===== config.mk =====
export PLATFORM = asap7
export DESIGN_NAME = gray_bus_decoder_flat
export DESIGN_NICKNAME = d
export VERILOG_FILES = /design/src/rtl/sebc_bus_pkg.sv /design/src/rtl/gray_bus_decoder_if.sv /design/src/rtl/sat_counter.sv /design/src/rtl/gray_bus_decoder.sv /design/src/flat_wrapper.sv
export SDC_FILE = /design/constraint.sdc
export NUM_CORES = 1
export LEC_CHECK = 0
export ABC_AREA = 1
export ABC_CLOCK_PERIOD_IN_PS = 1090
export BUFFER_PORTS_ARGS = -buffer_cell BUFx2_ASAP7_75t_R
export CORE_UTILIZATION = 64
export CORNER = BC
export CTS_CLUSTER_SIZE = 28
export DETAILED_ROUTE_END_ITERATION = 6
export PLACE_DENSITY = 0.84
export SLEW_MARGIN = 20
export SYNTH_ARGS = -nofsm -noshare
export SYNTH_HDL_FRONTEND = slang
export SYNTH_HIERARCHICAL = 1
export SYNTH_MINIMUM_KEEP_SIZE = 0
export SYNTH_SLANG_ARGS = --single-unit

===== constraint.sdc =====
# times in ps, capacitances in fF
create_clock -name ck -period 1090 [get_ports ck]
set_clock_uncertainty 10 [all_clocks]
set_input_delay 218 -clock ck [delete_from_list [all_inputs] [get_ports ck]]
set_output_delay 218 -clock ck [all_outputs]
set_load 1 [all_outputs]

===== src/rtl/sebc_bus_pkg.sv =====
// Shared definitions for the Gray-coded address bus codec blocks.
`timescale 1ns/1ps
package sebc_bus_pkg;

  localparam int unsigned BUS_W = 8;
  localparam int unsigned POP_W = $clog2(BUS_W + 1);

  typedef enum logic {
    EMPTY  = 1'b0,
    PRIMED = 1'b1
  } gray_state_e;

  // Gray to binary: each binary bit is the xor of all Gray bits at or above it.
  function automatic logic [BUS_W-1:0] gray2bin(input logic [BUS_W-1:0] g);
    logic [BUS_W-1:0] b;
    b[BUS_W-1] = g[BUS_W-1];
    for (int i = int'(BUS_W) - 2; i >= 0; i--) begin
      b[i] = b[i+1] ^ g[i];
    end
    return b;
  endfunction

  function automatic logic [POP_W-1:0] popcount(input logic [BUS_W-1:0] v);
    logic [POP_W-1:0] c;
    c = '0;
    for (int i = 0; i < int'(BUS_W); i++) begin
      c = c + POP_W'(v[i]);
    end
    return c;
  endfunction

endpackage


===== src/rtl/gray_bus_decoder_if.sv =====
// Gray bus link between the encoder side (master) and the decoder (slave).
`timescale 1ns/1ps
interface gray_bus_decoder_if
  import sebc_bus_pkg::*;
#(
  parameter int unsigned WIDTH = BUS_W
);
  logic [WIDTH-1:0] gray_in;
  logic             in_valid;
  logic [WIDTH-1:0] addr_out;
  logic             out_valid;
  logic             seq_flag;

  modport master (
    output gray_in, in_valid,
    input  addr_out, out_valid, seq_flag
  );

  modport slave (
    input  gray_in, in_valid,
    output addr_out, out_valid, seq_flag
  );
endinterface


===== src/rtl/sat_counter.sv =====
// Accumulator that clamps at its maximum and raises a sticky saturation flag.
`timescale 1ns/1ps
module sat_counter #(
  parameter int unsigned CNT_W = 16,
  parameter int unsigned INC_W = 4
) (
  input  logic             ck,
  input  logic             rst,
  input  logic             clr,
  input  logic [INC_W-1:0] inc,
  output logic [CNT_W-1:0] cnt,
  output logic             sat
);
  localparam int unsigned SUM_W = CNT_W + 1;
  localparam logic [CNT_W-1:0] CNT_MAX = {CNT_W{1'b1}};

  logic [SUM_W-1:0] sum_c;
  logic [CNT_W-1:0] nxt_c;

  always_comb begin
    sum_c = SUM_W'(cnt) + SUM_W'(inc);
    nxt_c = CNT_W'(sum_c);
    if (sum_c > SUM_W'(CNT_MAX)) nxt_c = CNT_MAX;
  end

  // Clear wins over any increment arriving in the same cycle.
  always_ff @(posedge ck or posedge rst) begin
    if (rst) begin
      cnt <= '0;
      sat <= 1'b0;
    end else if (clr) begin
      cnt <= '0;
      sat <= 1'b0;
    end else begin
      cnt <= nxt_c;
      if (nxt_c == CNT_MAX) sat <= 1'b1;
    end
  end
endmodule


===== src/rtl/gray_bus_decoder.sv =====
// Gray bus receiver: two-stage decode pipeline plus transition/sequential statistics.
`timescale 1ns/1ps
module gray_bus_decoder
  import sebc_bus_pkg::*;
#(
  parameter int unsigned WIDTH = BUS_W,
  parameter int unsigned CNT_W = 16
) (
  input  logic             ck,
  input  logic             rst,
  gray_bus_decoder_if.slave bus,
  input  logic             clr_stats,
  output logic [CNT_W-1:0] trans_cnt,
  output logic [CNT_W-1:0] seq_cnt,
  output logic             cnt_sat
);
  logic [WIDTH-1:0] g_q;
  logic             v1_q;
  logic [WIDTH-1:0] last_gray_q;
  logic [WIDTH-1:0] addr_q;
  logic             ov_q;
  logic             seq_q;
  logic             out_primed_q;
  gray_state_e      in_state_q, in_state_d;
  logic             count_en_c;
  logic [WIDTH-1:0] bin_c;
  logic             seq_match_c;
  logic [POP_W-1:0] trans_inc_c;
  logic             sat_t, sat_s;

  // Input stage: capture on valid, hold otherwise.
  always_ff @(posedge ck or posedge rst) begin
    if (rst) begin
      g_q         <= '0;
      v1_q        <= 1'b0;
      last_gray_q <= '0;
    end else begin
      v1_q <= bus.in_valid;
      if (bus.in_valid) begin
        g_q         <= bus.gray_in;
        last_gray_q <= bus.gray_in;
      end
    end
  end

  always_ff @(posedge ck or posedge rst) begin
    if (rst) in_state_q <= EMPTY;
    else     in_state_q <= in_state_d;
  end

  // A word arriving with a clear is the new history word, so it re-primes.
  always_comb begin
    in_state_d = in_state_q;
    case (in_state_q)
      EMPTY:   if (bus.in_valid) in_state_d = PRIMED;
      PRIMED:  if (!bus.in_valid && clr_stats) in_state_d = EMPTY;
      default: in_state_d = EMPTY;
    endcase
  end

  always_comb begin
    count_en_c = 1'b0;
    if (in_state_q == PRIMED && bus.in_valid && !clr_stats) count_en_c = 1'b1;
  end

  always_comb begin
    bin_c       = WIDTH'(gray2bin(BUS_W'(g_q)));
    seq_match_c = (bin_c == addr_q + WIDTH'(1));
    trans_inc_c = count_en_c ? popcount(BUS_W'(bus.gray_in ^ last_gray_q)) : '0;
  end

  // Output stage; seq_flag is computed against the address it replaces.
  always_ff @(posedge ck or posedge rst) begin
    if (rst) begin
      addr_q       <= '0;
      ov_q         <= 1'b0;
      seq_q        <= 1'b0;
      out_primed_q <= 1'b0;
    end else begin
      ov_q  <= v1_q;
      seq_q <= v1_q && out_primed_q && seq_match_c;
      if (v1_q) begin
        addr_q       <= bin_c;
        out_primed_q <= 1'b1;
      end else if (clr_stats) begin
        out_primed_q <= 1'b0;
      end
    end
  end

  sat_counter #(.CNT_W(CNT_W), .INC_W(POP_W)) u_trans_cnt (
    .ck  (ck),
    .rst (rst),
    .clr (clr_stats),
    .inc (trans_inc_c),
    .cnt (trans_cnt),
    .sat (sat_t)
  );

  sat_counter #(.CNT_W(CNT_W), .INC_W(1)) u_seq_cnt (
    .ck  (ck),
    .rst (rst),
    .clr (clr_stats),
    .inc (seq_q),
    .cnt (seq_cnt),
    .sat (sat_s)
  );

  assign bus.addr_out  = addr_q;
  assign bus.out_valid = ov_q;
  assign bus.seq_flag  = seq_q;
  assign cnt_sat       = sat_t | sat_s;
endmodule


===== src/flat_wrapper.sv =====
// flat-port wrapper written by rule: the top's interface ports become plain ports
module gray_bus_decoder_flat import sebc_bus_pkg::*;
#(
  parameter int unsigned WIDTH = BUS_W,
  parameter int unsigned CNT_W = 16
)
  (ck, rst, clr_stats, trans_cnt, seq_cnt, cnt_sat, bus_gray_in, bus_in_valid, bus_addr_out, bus_out_valid, bus_seq_flag);
  gray_bus_decoder_if #(.WIDTH(WIDTH)) bus_i ();
  input  logic ck;
  input  logic rst;
  input  logic clr_stats;
  output logic [CNT_W-1:0] trans_cnt;
  output logic [CNT_W-1:0] seq_cnt;
  output logic cnt_sat;
  input wire logic [$bits(bus_i.gray_in)-1:0] bus_gray_in;
  input wire logic [$bits(bus_i.in_valid)-1:0] bus_in_valid;
  output wire logic [$bits(bus_i.addr_out)-1:0] bus_addr_out;
  output wire logic [$bits(bus_i.out_valid)-1:0] bus_out_valid;
  output wire logic [$bits(bus_i.seq_flag)-1:0] bus_seq_flag;
  assign bus_i.gray_in = bus_gray_in;
  assign bus_i.in_valid = bus_in_valid;
  assign bus_addr_out = bus_i.addr_out;
  assign bus_out_valid = bus_i.out_valid;
  assign bus_seq_flag = bus_i.seq_flag;
  gray_bus_decoder #(.WIDTH(WIDTH), .CNT_W(CNT_W)) u_core (.ck(ck), .rst(rst), .bus(bus_i), .clr_stats(clr_stats), .trans_cnt(trans_cnt), .seq_cnt(seq_cnt), .cnt_sat(cnt_sat));
endmodule

# Yosys cells after proc, flatten, opt, wreduce, memory -nomap -nowiden
# Cells that the tools add are included.
[totals]
register_bits = 55
latch_bits = 0
mem_bits_rw = 0
romBits = 0
inputBits = 12
output_inout_bits = 43
elab_cells = 61
memories = 0
[classes]
addsub = 10
n_mul = 0
div_mod_pow = 0
magnitude_cmp = 2
eq_ne = 3
n_shift = 0
mux = 15
bitwise_logic = 10
n_reduce_logical = 10
[op_table]
columns = ["op", "count"]
rows = [
  ["$mux 16", 4],
  ["$gt 17x16->1 const B", 2],
  ["$eq 16x16->1 const B", 2],
  ["$add 4x1->4", 6],
  ["$add 16x1->17", 1],
  ["$add 16x4->17", 1],
  ["$mux 1", 9],
  ["$add 8x1->8 const B", 1],
  ["$eq 8x8->1", 1],
  ["$xor 8x8->8", 1],
  ["$xor 1x1->1", 7],
  ["$reduce_bool 2->1", 3],
  ["$logic_and 1x1->1", 5],
  ["$mux 4", 1],
  ["$add 1x1->2", 1],
  ["$logic_not 1->1", 2],
  ["$pmux 1 s2", 1],
  ["$not 1->1", 1],
  ["$or 1x1->1", 1],
]

# Logic depth before layout (Yosys ltp)
# Gate-level depths: netlist (run 1).
[logic_depth]
word_depth = 15
mapped_depth = 25
ltp_nobuf = 23

# Hierarchy
# Netlist (run 1), hierarchy kept.
[by_module_without_submodules]
columns = ["module", "instances", "cells_each", "area_each_um2", "seq_area_each_um2"]
rows = [
  ["gray_bus_decoder", 1, 190, 24.684, 7.961],
  ["sat_counter (u_core.u_seq_cnt)", 1, 160, 20.558, 6.444],
  ["sat_counter (u_core.u_trans_cnt)", 1, 142, 19.012, 6.444],
]

# Worst setup path before layout (run 1)
# Ideal clock, no wire load.
[synth_timing]
path_type = "input to register"
startpoint = "input port bus_gray_in[1]"
endpoint = "register u_core.u_trans_cnt.sat"
setup_time_ps = 6.4
arrival_time_ps = 666.9
required_ps = 1073.6
setup_slack_ps = 406.6
path_stages = 21
n_path_buf = 1
cell_sequence = "XNOR2x2 > FAx1 > INVx1 > FAx1 > INVx1 > FAx1 > NOR2x1 > INVx1 > FAx1 > AND2x2 > INVx1 > FAx1 > NAND2x1 > AOI21x1 > NAND3x2 > BUFx12f > OAI21x1 > NAND2x1 > NOR3x1 > NAND2x1 > AOI21x1"
[synth_between]
elab_chain_cells = 14
[synth_lines]
columns = ["element", "line", "rtl"]
rows = [
  ["start, declared", "flat_wrapper.sv:15", "input wire logic [$bits(bus_i.gray_in)-1:0] bus_gray_in;"],
  ["$xor 8x8->8 (*)", "gray_bus_decoder.sv:69", "trans_inc_c = count_en_c ? popcount(BUS_W'(bus.gray_in ^ last_gray_q)) : '0;"],
  ["$add 1x1->2 (*)", "sebc_bus_pkg.sv:27", "c = c + POP_W'(v[i]);"],
  ["$add 4x1->4 (*) (6 in a row)", "sebc_bus_pkg.sv:27", ""],
  ["$mux 4 (*)", "gray_bus_decoder.sv:69", ""],
  ["via u_core.trans_inc_c[1]", "gray_bus_decoder.sv:28", "logic [POP_W-1:0] trans_inc_c;"],
  ["$add 16x4->17 (*)", "sat_counter.sv:21", "sum_c = SUM_W'(cnt) + SUM_W'(inc);"],
  ["$gt 17x16->1", "sat_counter.sv:23", "if (sum_c > SUM_W'(CNT_MAX)) nxt_c = CNT_MAX;"],
  ["$mux 16 (*)", "sat_counter.sv:23", ""],
  ["$eq 16x16->1 (*)", "sat_counter.sv:36", "if (nxt_c == CNT_MAX) sat <= 1'b1;"],
  ["$reduce_bool 2->1 (no source line) (*)", "--", ""],
  ["end signal, assigned", "sat_counter.sv:30", "sat <= 1'b0;"],
  ["end signal, assigned", "sat_counter.sv:33", "sat <= 1'b0;"],
  ["end signal, assigned", "sat_counter.sv:36", ""],
  ["end, declared", "sat_counter.sv:12", "output logic sat"],
]
# Mark *: on every way through the listed nets, which the timed path passes. The rest lies on a longest branch.
# A chain may end at the register's enable or synchronous reset.

# Worst setup path after layout (run 1)
# Same ends and word-level chain as after synthesis.

==> metrics list, run 1 <==
* Critical path peak fanout: 15
* Normalized max-slew margin: 58.2%
- Dividing the final minimum period by the clock period gives approximately 65%.
- Dividing total power by cell area gives a power density of 2550 nW/µm².
- After layout, the minimum clock period comes to a little over 700 ps.
* Floorplan die width: between 10 and 15 µm
- Synthesized instance count: slightly below 500
* Synth cell types: 37
- Top flip-flop cell by instance count after synthesis: DFFASRHQNx1
- Hold Violations, Final: 0
- The floorplan has 36 rows.
- TritonCTS buffer count: 5
- Average wire length per cell after detail routing: about 1.6 µm
- Startpoint of the worst-slack reg-to-reg timing path: u_core/last_gray_q[0]
- Power after layout: 181 µW
- The region available for standard cell placement spans about 97 µm².
- Registers are responsible for about a third of the overall power.
- Together, buffers and inverters on the worst path number 5.
- In the final layout, the share of cells above drive strength 1 is 24.6%.
* Final setup violating endpoints: 0
* Clock Tree Buf Depth: 2
- Among all stages on the critical path, the largest delay is contributed by NAND3x2.
* Maximum vdd ir drop: between 0.0008 and 0.0009 V
* Total of hold buffers inserted after clock tree synthesis: 0
- Data on the critical path arrives at its endpoint at 732 ps.
* Avg Vias per Cell: ~6.3
- Worst Setup Start Kind: primary input
* Most repeated library cell on the critical path: FAx1
* Top delay family on crit path: adder cells
- IO Pins: 55
- Vertical extent of the die: roughly 12 µm
- Switching share of total power: roughly 43%
- Entering global routing, the biggest net connects 22 pins.
- The count of nets left with antenna violations once routing finished came out at 0.
* Global router's overall resource usage: 8.96%
* Total internal power: ~100 µW
- Counting tap cells, the placed design contains a total of 647 instances.
* # clock sinks: 55
- The final route contains between 4000 and 5000 vias.
- At the worst endpoint, the required time is 1118 ps.
- Routability-driven placement finished with a final weighted congestion of between 0.5 and 0.6.
- Top area cells in the synthesized netlist: DFFASRHQNx1 (32%), NOR2x1 (8.0%), AOI21x1 (7.3%)
* Wire length of the first global-routing pass: 1.77 mm
* TritonCTS clock tree: done
- Syn. warnings: 35
* Number of synthesized register bits: 55
- Total inserted antenna cells: 0
* Share of power burned in the clock network: roughly a fifth
- Launch point of the worst path: bus_gray_in[1]
* Most numerous cell in the Yosys netlist: INVx1
* Die area: between 100 and 150 µm²
- Pins Over Slew Limit: 0
* Switch Pwr: a little under 80 µW
* Crit end category: register
* Worst hold path type: register to register
* Post-synthesis instance area: between 60 and 70 µm²
- Critical path class: primary input to register
- Clock-pin slew was measured on the worst setup and hold paths at 37 ps.
* Delay of the slowest cell on the worst path: between 50 and 60 ps
- H-tree level count: 2
* Vias in the first global route: 4014
* Cts repair resizes: 0
* Count of non-filler cells in the finished layout: approximately 650
- Leakage dissipation: about 0.035 µW
- Based on the critical path, the design can be clocked at up to 1.42 GHz.
- Clock latency on the worst-skew pair, taken at its later pin, is 44 ps.
- The flow ran to the end, and the final reports show no timing, DRC or antenna violations.
- Worst path cell trace: BUFx2, XNOR2x2, FAx1, INVx1, FAx1, INVx1, FAx1, NOR2x1, INVx1, FAx1, AND2x2, INVx1, FAx1, NAND2x1, AOI21x1, NAND3x2, OAI21x1, NAND2x1, NOR2x1, NAND2x1, NOR2x1, NAND2x1, AOI21x1
- The startpoint identified for the worst hold timing path is u_core/u_seq_cnt/sat.
- The wire-length estimate of the detail-placed layout is approximately 860 µm.
- Initial Utilization: about two thirds
- The commonest cells after synthesis are INVx1 (82), NOR2x1 (59), DFFASRHQNx1 (55), NAND2x1 (45), AOI21x1 (40).
- Count of input and output buffers: 54
- Post-CTS timing repair inserted 0 buffers for setup.
- RSZ-0062 raised after global routing: no
* Least-Margin Pin Slew: approximately 130 ps
* Max Cap Violations: 0
- From synthesis to final layout, the design area changed by 10.2%.
* Drt total wl: just over 1 mm
- After routing, the total negative slack on setup checks comes to 0 ps.
- Number of DRC violations after detailed-routing iteration 0: between 50 and 60
- Fraction of registers with async set or reset after synthesis: 100%
* Overflow after GRT: 0
* DRT Pass-1 Iters: 3
* Share of synthesized area occupied by flip-flops and latches: approximately a third
* Combinational cell fraction of total power: 43.8%
- Root Buffer: BUFx2
- Number of DRC violations after detailed routing: 0
- A synthesized cell averages about 0.13 µm².
- For this run, the post-layout net count is 599.
- The largest total area in the synthesized netlist belongs to DFFASRHQNx1.
* Fraction of post-synthesis cell area in the top cell type by area: roughly a third
## layout by cell type, fill, tap and decap left out, types with 3 or more instances in the layout
cell type    instances
XNOR2x2             13
OA21x2              10
TIEHIx1             55
NOR2x2               5
OAI21x1             39
AND3x1               9
NAND3x1             12
NAND2x2              6
FAx1                 5
AOI21x1             40
AO21x1              18
BUFx2               59
XOR2x2              18
AND2x2              17
NOR3x1               9
INVx1               82
AOI22x1              3
INVx2                5
NAND2x1             45
NOR2x1              59
DFFASRHQNx1         55
## final cells by class
| class | count | area (µm²) |
|---|---|---|
| multi-input cells | 322 | 36.8 |
| fillers | 550 | 26.3 |
| flip-flops and latches | 55 | 20.8 |
| inverters | 89 | 4.04 |
| repair buffers | 54 | 3.94 |
| tie cells | 55 | 2.41 |
| well taps | 72 | 2.10 |
| clock buffers | 6 | 0.598 |
| clock inverters | 1 | 0.102 |
## kinds of logic (layout without fill, tap and decap cells)
family	count (synthesis)	count (layout)	synth area share (%)
AND/OR/NAND/NOR	171	171	27.7
XOR/XNOR	33	33	8.28
other	3	55	0.204
adder cells (fa/ha/maj)	5	5	1.59
buffers and inverters	112	150	10.1
flip-flops	55	55	32.4
AO/OA/AOI/OAI	113	113	19.7
## path summary, 6_finish.rpt
check,cells past startpoint,slack [ps],to
worst min-delay path,1,29,u_core/u_seq_cnt/sat
max in group asynchronous,2,850,u_core/bus.addr_out[3]
worst min register to register,1,29,u_core/u_seq_cnt/sat
worst max register to register,22,500,u_core/u_trans_cnt/sat
worst max-delay path,23,386,u_core/u_trans_cnt/sat
min in group asynchronous,2,187,u_core/u_trans_cnt/cnt[0]
## flip-flops by register name, summed over array words and instances, names as in the netlist
signal                  cells
u_core/u_seq_cnt/cnt       16
u_core/bus.out_valid        1
u_core/last_gray_q          8
u_core/in_state_q           1
u_core/u_seq_cnt/sat        1
u_core/u_trans_cnt/cnt     16
u_core/v1_q                 1
u_core/u_trans_cnt/sat      1
u_core/bus.addr_out         8
u_core/out_primed_q         1
u_core/bus.seq_flag         1
## power by group through the flow
stage	logic (µW)	registers, µW	clock network, µW
detailed placement	79.4	65.2	0
finish	79.2	63.6	37.9
global placement	77.9	64.9	0
CTS	79.5	63.6	38.4
floorplan	77.4	60.3	0
global route	83.0	64.1	40.0
## routing by layer
layer	up-vias	GRT usage [%]	routed length, µm
M4	35	2.14	65
M1	1630	-	-
M2	2276	18.8	384
M5	0	2.10	27
M7	-	0	0
M3	159	20.2	559
M6	0	0	0
## through the flow
step / utilization, % / hold WS (ps) / instance area [µm²] / worst slack, ps
after global routing: 72.9 / 30.2 / 70.8 / 363
after global placement: 72.2 / 29.4 / 70.1 / 354
after CTS: 72.9 / 29.5 / 70.8 / 387
final: 72.9 / 29.5 / 70.8 / 386
after floorplan: - / 28.2 / 66.5 / 407
after detailed placement: 72.2 / 29.6 / 70.1 / 340
Power figures use the tool's default switching activity.
==> inputs of run 2 (changes only) <==
--- a/config.mk
+++ b/config.mk
@@ -6,13 +6,13 @@
 export NUM_CORES = 1
 export LEC_CHECK = 0
 export ABC_AREA = 1
-export ABC_CLOCK_PERIOD_IN_PS = 1090
+export ABC_CLOCK_PERIOD_IN_PS = 725
 export BUFFER_PORTS_ARGS = -buffer_cell BUFx2_ASAP7_75t_R
-export CORE_UTILIZATION = 64
+export CORE_UTILIZATION = 60
 export CORNER = BC
 export CTS_CLUSTER_SIZE = 28
 export DETAILED_ROUTE_END_ITERATION = 6
-export PLACE_DENSITY = 0.84
+export PLACE_DENSITY = 0.8
 export SLEW_MARGIN = 20
 export SYNTH_ARGS = -nofsm -noshare
 export SYNTH_HDL_FRONTEND = slang
==> constraint.sdc (replaced) <==
# times in ps, capacitances in fF
create_clock -name ck -period 725 [get_ports ck]
set_clock_uncertainty 10 [all_clocks]
set_input_delay 145 -clock ck [delete_from_list [all_inputs] [get_ports ck]]
set_output_delay 145 -clock ck [all_outputs]
set_load 1 [all_outputs]
==> metrics list, run 2 (same netlist as run 1, synthesis figures left out) <==
- Crit path setup slack, layout: 81.4 ps
- In this run the deepest clock path goes through 2 buffers.
- Worst hold path type: register to register
- Once the floorplan was initialized, standard cells occupied ~61% of the core.
- STA puts the critical path data required time at 753 ps.
- Critical path class: primary input to register
* Run status: completed
- The routed layout has ~4100 vias.
* Area of the core: between 100 and 150 µm²
- End point of the worst hold path: u_core/u_trans_cnt/sat
- Setup slack of the most critical reg-to-reg path: 124 ps
* Maximum vdd ir drop: 0.00160 V
- Buffers inserted to repair hold after CTS numbered 0.
- Number of DRC violations after detailed routing: 0
- Wire length of the first global-routing pass: between 1.5 and 2 mm
- Most common library cell in the layout ignoring fill and taps: INVx1
- The worst setup path is captured at a register.
- The final number of max-transition violations is 0.
- The startpoint identified for the worst hold timing path is u_core/u_trans_cnt/sat.
* Final critical-path share of the clock period: between 80% and 90%
* H-tree level count: 2
* Shortest clock period the worst path allows after layout: 644 ps
* Fillers: 591
* Achievable frequency: ~1.6 GHz
- Share of layout cells above drive strength 1: approximately a quarter
- Die area: 152 µm²
* Startpoint of the worst-slack reg-to-reg timing path: u_core/last_gray_q[1]
- DP Wirelength: 876 µm
- Power spread over the standard cell area amounts to approximately 3700 nW/µm².
* Busiest layer in global routing: M3
- Headroom to the max-slew limit came out at 57.4%.
- Number of instances on the worst hold path: 1
- Number of cells on the worst reg-to-reg path: 22
* Worst-Skew Late Latency: around 44 ps
- Root Buffer: BUFx2
- Cts repair resizes: 0
- Count of non-filler cells in the finished layout: 659
* Net total in the final layout: around 600
- In this run the remaining antenna-violating nets after routing total 0.
- Overflow after GRT: 0
- Post-placement setup slack: 39.3 ps
- Worst R2R End: u_core/u_trans_cnt/sat
* Drt total wl: between 1 and 1.5 mm
- Setup Buffers After CTS: 0
- At the pin with the least slew margin, the transition time is roughly 140 ps.
- Floorplan die width: 12.3 µm
- Global router's overall resource usage: a little under 9%
* Average wire length per cell after detail routing: 1.59 µm
- Global routing used approximately a fifth of the available M2 tracks.
- TritonCTS buffer count: 5
- In the layout the commonest cells are INVx1 (82), BUFx2 (60), NOR2x1 (59).
* Leakage dissipation: between 0.03 and 0.04 µW
- Post-placement cell count: roughly 650
* Number of DRC violations after detailed-routing iteration 0: 34
- Registers with the most flip-flops: u_core/u_seq_cnt/cnt (16), u_core/u_trans_cnt/cnt (16)
* M4 track demand over resource: 2.30%
- IO Pins: 55
- CTS clk-pin slew, worst paths: 35 ps
- Input and output buffers added on the ports amount to 54.
* Core Rows: 38
- Setup repair after global routing left no endpoint under its margin.
- Total inserted antenna cells: 0
- The pre-antenna-repair detailed-routing pass consisted of 4 iterations.
- Hold Violations, Final: 0
* Avg Vias per Cell: ~6.3
- TritonCTS built the clock tree.
- At the worst endpoint, the arrival time is about 670 ps.
- Global routing consumed, on the M3 layer, around 20% of the routing resources.
* Vias in the first global route: approximately 4000
- In this run the worst path has a maximum fanout of 15.
* Final Wtd Congestion: around 0.56
- Entering global routing, the biggest net connects 22 pins.
- Setup violations remaining at the end of the flow were counted as 0.
- Max Cap Violations: 0
- Power after layout: 264 µW
* # clock sinks: 55
* Worst Setup Start Kind: primary input
- Setup TNS after final layout: 0 ps
- P&R area growth vs syn: 10.2%
* Vertical extent of the die: about 12 µm
## run 2: cell count changes in the layout (fill, tap and decap cells not counted), sizes merged
cell,change
INV,+1
## run 2: worst max-delay path by stage
stage,startpoint,to,slack [ps],cells after the start
2_1_floorplan,bus_gray_in[1],u_core/u_trans_cnt/sat,115,21
3_3_place_gp,bus_gray_in[0],u_core/u_trans_cnt/sat,61,23
3_5_place_dp,bus_gray_in[0],u_core/u_trans_cnt/sat,39,23
4_1_cts,bus_gray_in[0],u_core/u_trans_cnt/sat,87,23
5_1_grt,bus_gray_in[0],u_core/u_trans_cnt/sat,60,23
6_report,bus_gray_in[0],u_core/u_trans_cnt/sat,81,23
## run 2: metrics by stage
step / area (µm²) / hold slack (ps) / util [%]
after detailed placement: 70.2 / 30.0 / 66.4
after global placement: 70.2 / 29.8 / 66.4
after CTS: 70.8 / 29.9 / 66.9
after global routing: 70.8 / 30.7 / 66.9
after floorplan: 66.5 / 28.2 / -
final: 70.8 / 30.1 / 66.9
## run 2: report_power, final
part	internal (µW)	leakage, µW	switching (µW)
Clock	12.9	0.000359	36.2
Combinational	52.7	0.0288	66.5
Sequential	82.8	0.00583	12.6
Total	148	0.0350	115
## run 2: critical path: stages
cell	delay, ps
BUFx2	13
XNOR2x2	28
FAx1	42
INVx1	15
FAx1	38
INVx1	15
FAx1	55
NOR2x1	16
INVx1	14
FAx1	35
AND2x2	18
INVx1	15
FAx1	27
NAND2x1	20
AOI21x1	33
NAND3x2	54
OAI21x1	21
NAND2x1	16
NOR2x1	10
NAND2x1	10
NOR2x1	10
NAND2x1	10
AOI21x1	7
## run 2: layout make-up
type | count | area [µm²] | area share, %
multi-input cells | 322 | 36.8 | 52.0
flip-flops and latches | 55 | 20.8 | 29.4
inverters | 89 | 4.04 | 5.70
repair buffers | 54 | 3.94 | 5.56
tie cells | 55 | 2.41 | 3.40
well taps | 76 | 2.22 | 3.13
clock buffers | 6 | 0.437 | 0.618
clock inverters | 2 | 0.146 | 0.206
## run 2: layer usage
metal  share of wire, %  wire length (µm)
M3                   53               558
M7                    0                 0
M6                    0                 0
M5                  3.3                35
M2                   36               374
M4                  7.4                78
==> inputs of run 3 (changes only) <==
--- a/config.mk
+++ b/config.mk
@@ -8,11 +8,11 @@
 export ABC_AREA = 1
 export ABC_CLOCK_PERIOD_IN_PS = 725
 export BUFFER_PORTS_ARGS = -buffer_cell BUFx2_ASAP7_75t_R
-export CORE_UTILIZATION = 60
+export CORE_UTILIZATION = 30
 export CORNER = BC
 export CTS_CLUSTER_SIZE = 28
 export DETAILED_ROUTE_END_ITERATION = 6
-export PLACE_DENSITY = 0.8
+export PLACE_DENSITY = 0.45
 export SLEW_MARGIN = 20
 export SYNTH_ARGS = -nofsm -noshare
 export SYNTH_HDL_FRONTEND = slang
==> metrics list, run 3 (same netlist as run 1, synthesis figures left out) <==
- Setup Buffers After CTS: 0
- Crit end category: register
* Achievable frequency: roughly 1.7 GHz
* TritonCTS clock tree: done
- Shortest clock period the worst path allows after layout: about 600 ps
- Leaving out fill and tap cells, the most frequent cells in the layout are INVx1 (82), NOR2x1 (59), DFFASRHQNx1 (55), TIEHIx1 (55), BUFx2 (54).
- Data on the critical path is required at its endpoint by 756 ps.
* Final setup violating endpoints: 0
- Clock Tree Buf Depth: 2
* Startpoint of the lowest-slack hold path: u_core/u_seq_cnt/sat
* Die area: 277 µm²
- Count of input and output buffers: 54
- Maximum vdd ir drop: between 0.001 and 0.0015 V
* Count of non-filler cells in the finished layout: 690
- After clock tree synthesis, the repair step resized 0 gates.
- The core region is about 210 µm².
- Normalized max-slew margin: 57.2%
- Timing analysis after detailed placement gives a worst setup slack of about 75 ps.
- Registers with the most flip-flops: u_core/u_seq_cnt/cnt (16), u_core/u_trans_cnt/cnt (16)
- Average wire length per cell after detail routing: about 1.8 µm
* Critical path class: primary input to register
* Post-placement cell count: 682
- In this run the remaining antenna-violating nets after routing total 0.
- The worst setup path is launched from a primary input.
- From left edge to right edge, the die measures approximately 17 µm.
- The tree is rooted in a BUFx4.
- Along the worst path, the maximum fanout reaches 8.
- Number of DRC violations after detailed-routing iteration 0: 79
* Number of DRC violations after detailed routing: 0
- The hold violation total from the final report was 0.
* Largest net degree at the start of global routing: 22
- Overall power consumption after layout is estimated at around 290 µW.
* Run status: completed
- IO Pins: between 50 and 60
- CTS clk-pin slew, worst paths: between 20 and 30 ps
- Global routing used 5.52% of the available tracks across all layers.
- The path class of the tightest hold or removal check is register to register.
- Leakage dissipation: approximately 0.036 µW
- Wire length of the first global-routing pass: approximately 2 mm
- Initial Utilization: a little under a third
- Startpoint of the worst-slack reg-to-reg timing path: u_core/last_gray_q[0]
- For flop-to-flop paths, the worst setup slack is roughly 170 ps.
- Share of layout cells above drive strength 1: around 25%
* TritonCTS buffer count: 5
- In the finished design, the share of the clock period the worst path needs comes to between 80% and 90%.
- The final number of max-transition violations was 0.
- In the final routing, the length of wire on M2 measures between 500 and 600 µm.
- Vertical extent of the die: about 17 µm
- Core Rows: 53
* P&R area growth vs syn: 12.6%
- The tool flagged a number of max-cap violations equal to 0.
* Launch point of the worst path: bus_gray_in[1]
* M4 Wirelength: approximately 47 µm
- Worst-Skew Late Latency: 47 ps
- Crit path setup slack, layout: roughly 130 ps
* Hold Worst Slack: approximately 30 ps
- Total of hold buffers inserted after clock tree synthesis: 0
- At the end of the flow, the number of nets in the layout was 600.
* RSZ-0062 raised after global routing: no
- For this design the ratio of total power to cell area is between 3000 and 4000 nW/µm².
- Once detailed placement completed, the half-perimeter wirelength came to roughly 990 µm.
* Setup TNS after final layout: 0 ps
- Total inserted antenna cells: 0
* Most common library cell in the layout ignoring fill and taps: INVx1
- Summed over all layers, the global routing overflow is 0.
* Routed via count: 4098
- Drt total wl: 1.22 mm
* Avg Vias per Cell: 5.94
* Least-Margin Pin Slew: ~140 ps
* H-tree level count: 2
* Vias in the first global route: between 4000 and 5000
- For this design, the sink count on the clock tree is 55.
- For the worst setup path, the data arrival time is 629 ps.
* Final Wtd Congestion: about 0.55
- DRT Pass-1 Iters: 2
* Length of routed M3 wiring: about 590 µm
[run 3: final cells by class]
cell class / instances / area (µm²)
Clock buffer: 6 / 0.744
Timing Repair Buffer: 55 / 4.02
Sequential cell: 55 / 20.8
Tie cell: 55 / 2.41
Tap cell: 106 / 3.09
Multi-Input combinational cell: 322 / 36.8
Inverter: 89 / 4.04
Fill cell: 1074 / 136
Clock inverter: 2 / 0.423
[run 3: path summary, 6_finish.rpt]
kind,end,depth (start not counted)
max,u_core/u_trans_cnt/sat,24
min reg2reg,u_core/u_seq_cnt/sat,1
max reg2reg,u_core/u_trans_cnt/sat,23
min in group asynchronous,u_core/u_trans_cnt/cnt[0],2
max in group asynchronous,u_core/last_gray_q[6],2
min,u_core/u_seq_cnt/sat,1
[run 3: stage by stage]
stage / utilization [%] / cell area, µm²
after floorplan: - / 66.5
after global placement: 34.1 / 71.2
after detailed placement: 34.1 / 71.2
after CTS: 34.7 / 72.4
after global routing: 34.7 / 72.4
final: 34.7 / 72.4
[run 3: per-layer routing]
layer / GRT usage [%] / share of wire, % / vias to the layer above
M1: - / - / 1631
M2: 13.0 / 45 / 2348
M3: 11.0 / 48 / 86
M4: 1.50 / 3.8 / 33
M5: 1.38 / 2.5 / 0
M6: 0 / 0 / 0
M7: 0 / 0 / -
[run 3: worst max-delay path, stage by stage]
cell and delay [ps]:
BUFx2 12, XNOR2x2 27, FAx1 41, INVx1 14, FAx1 37, INVx1 13
FAx1 53, NOR2x1 15, INVx1 13, FAx1 35, AND2x2 18, INVx1 15
FAx1 26, NAND2x1 19, AOI21x1 15, BUFx3 25, NAND2x1 20, INVx1 15
AOI21x1 12, OAI21x1 10, NAND2x1 14, NOR3x1 10, NAND2x1 13, AOI21x1 7
[run 3: power by group]
part	internal, µW	switching (µW)
registers	82.7	12.6
clock network	28.7	42.8
logic	52.7	66.2
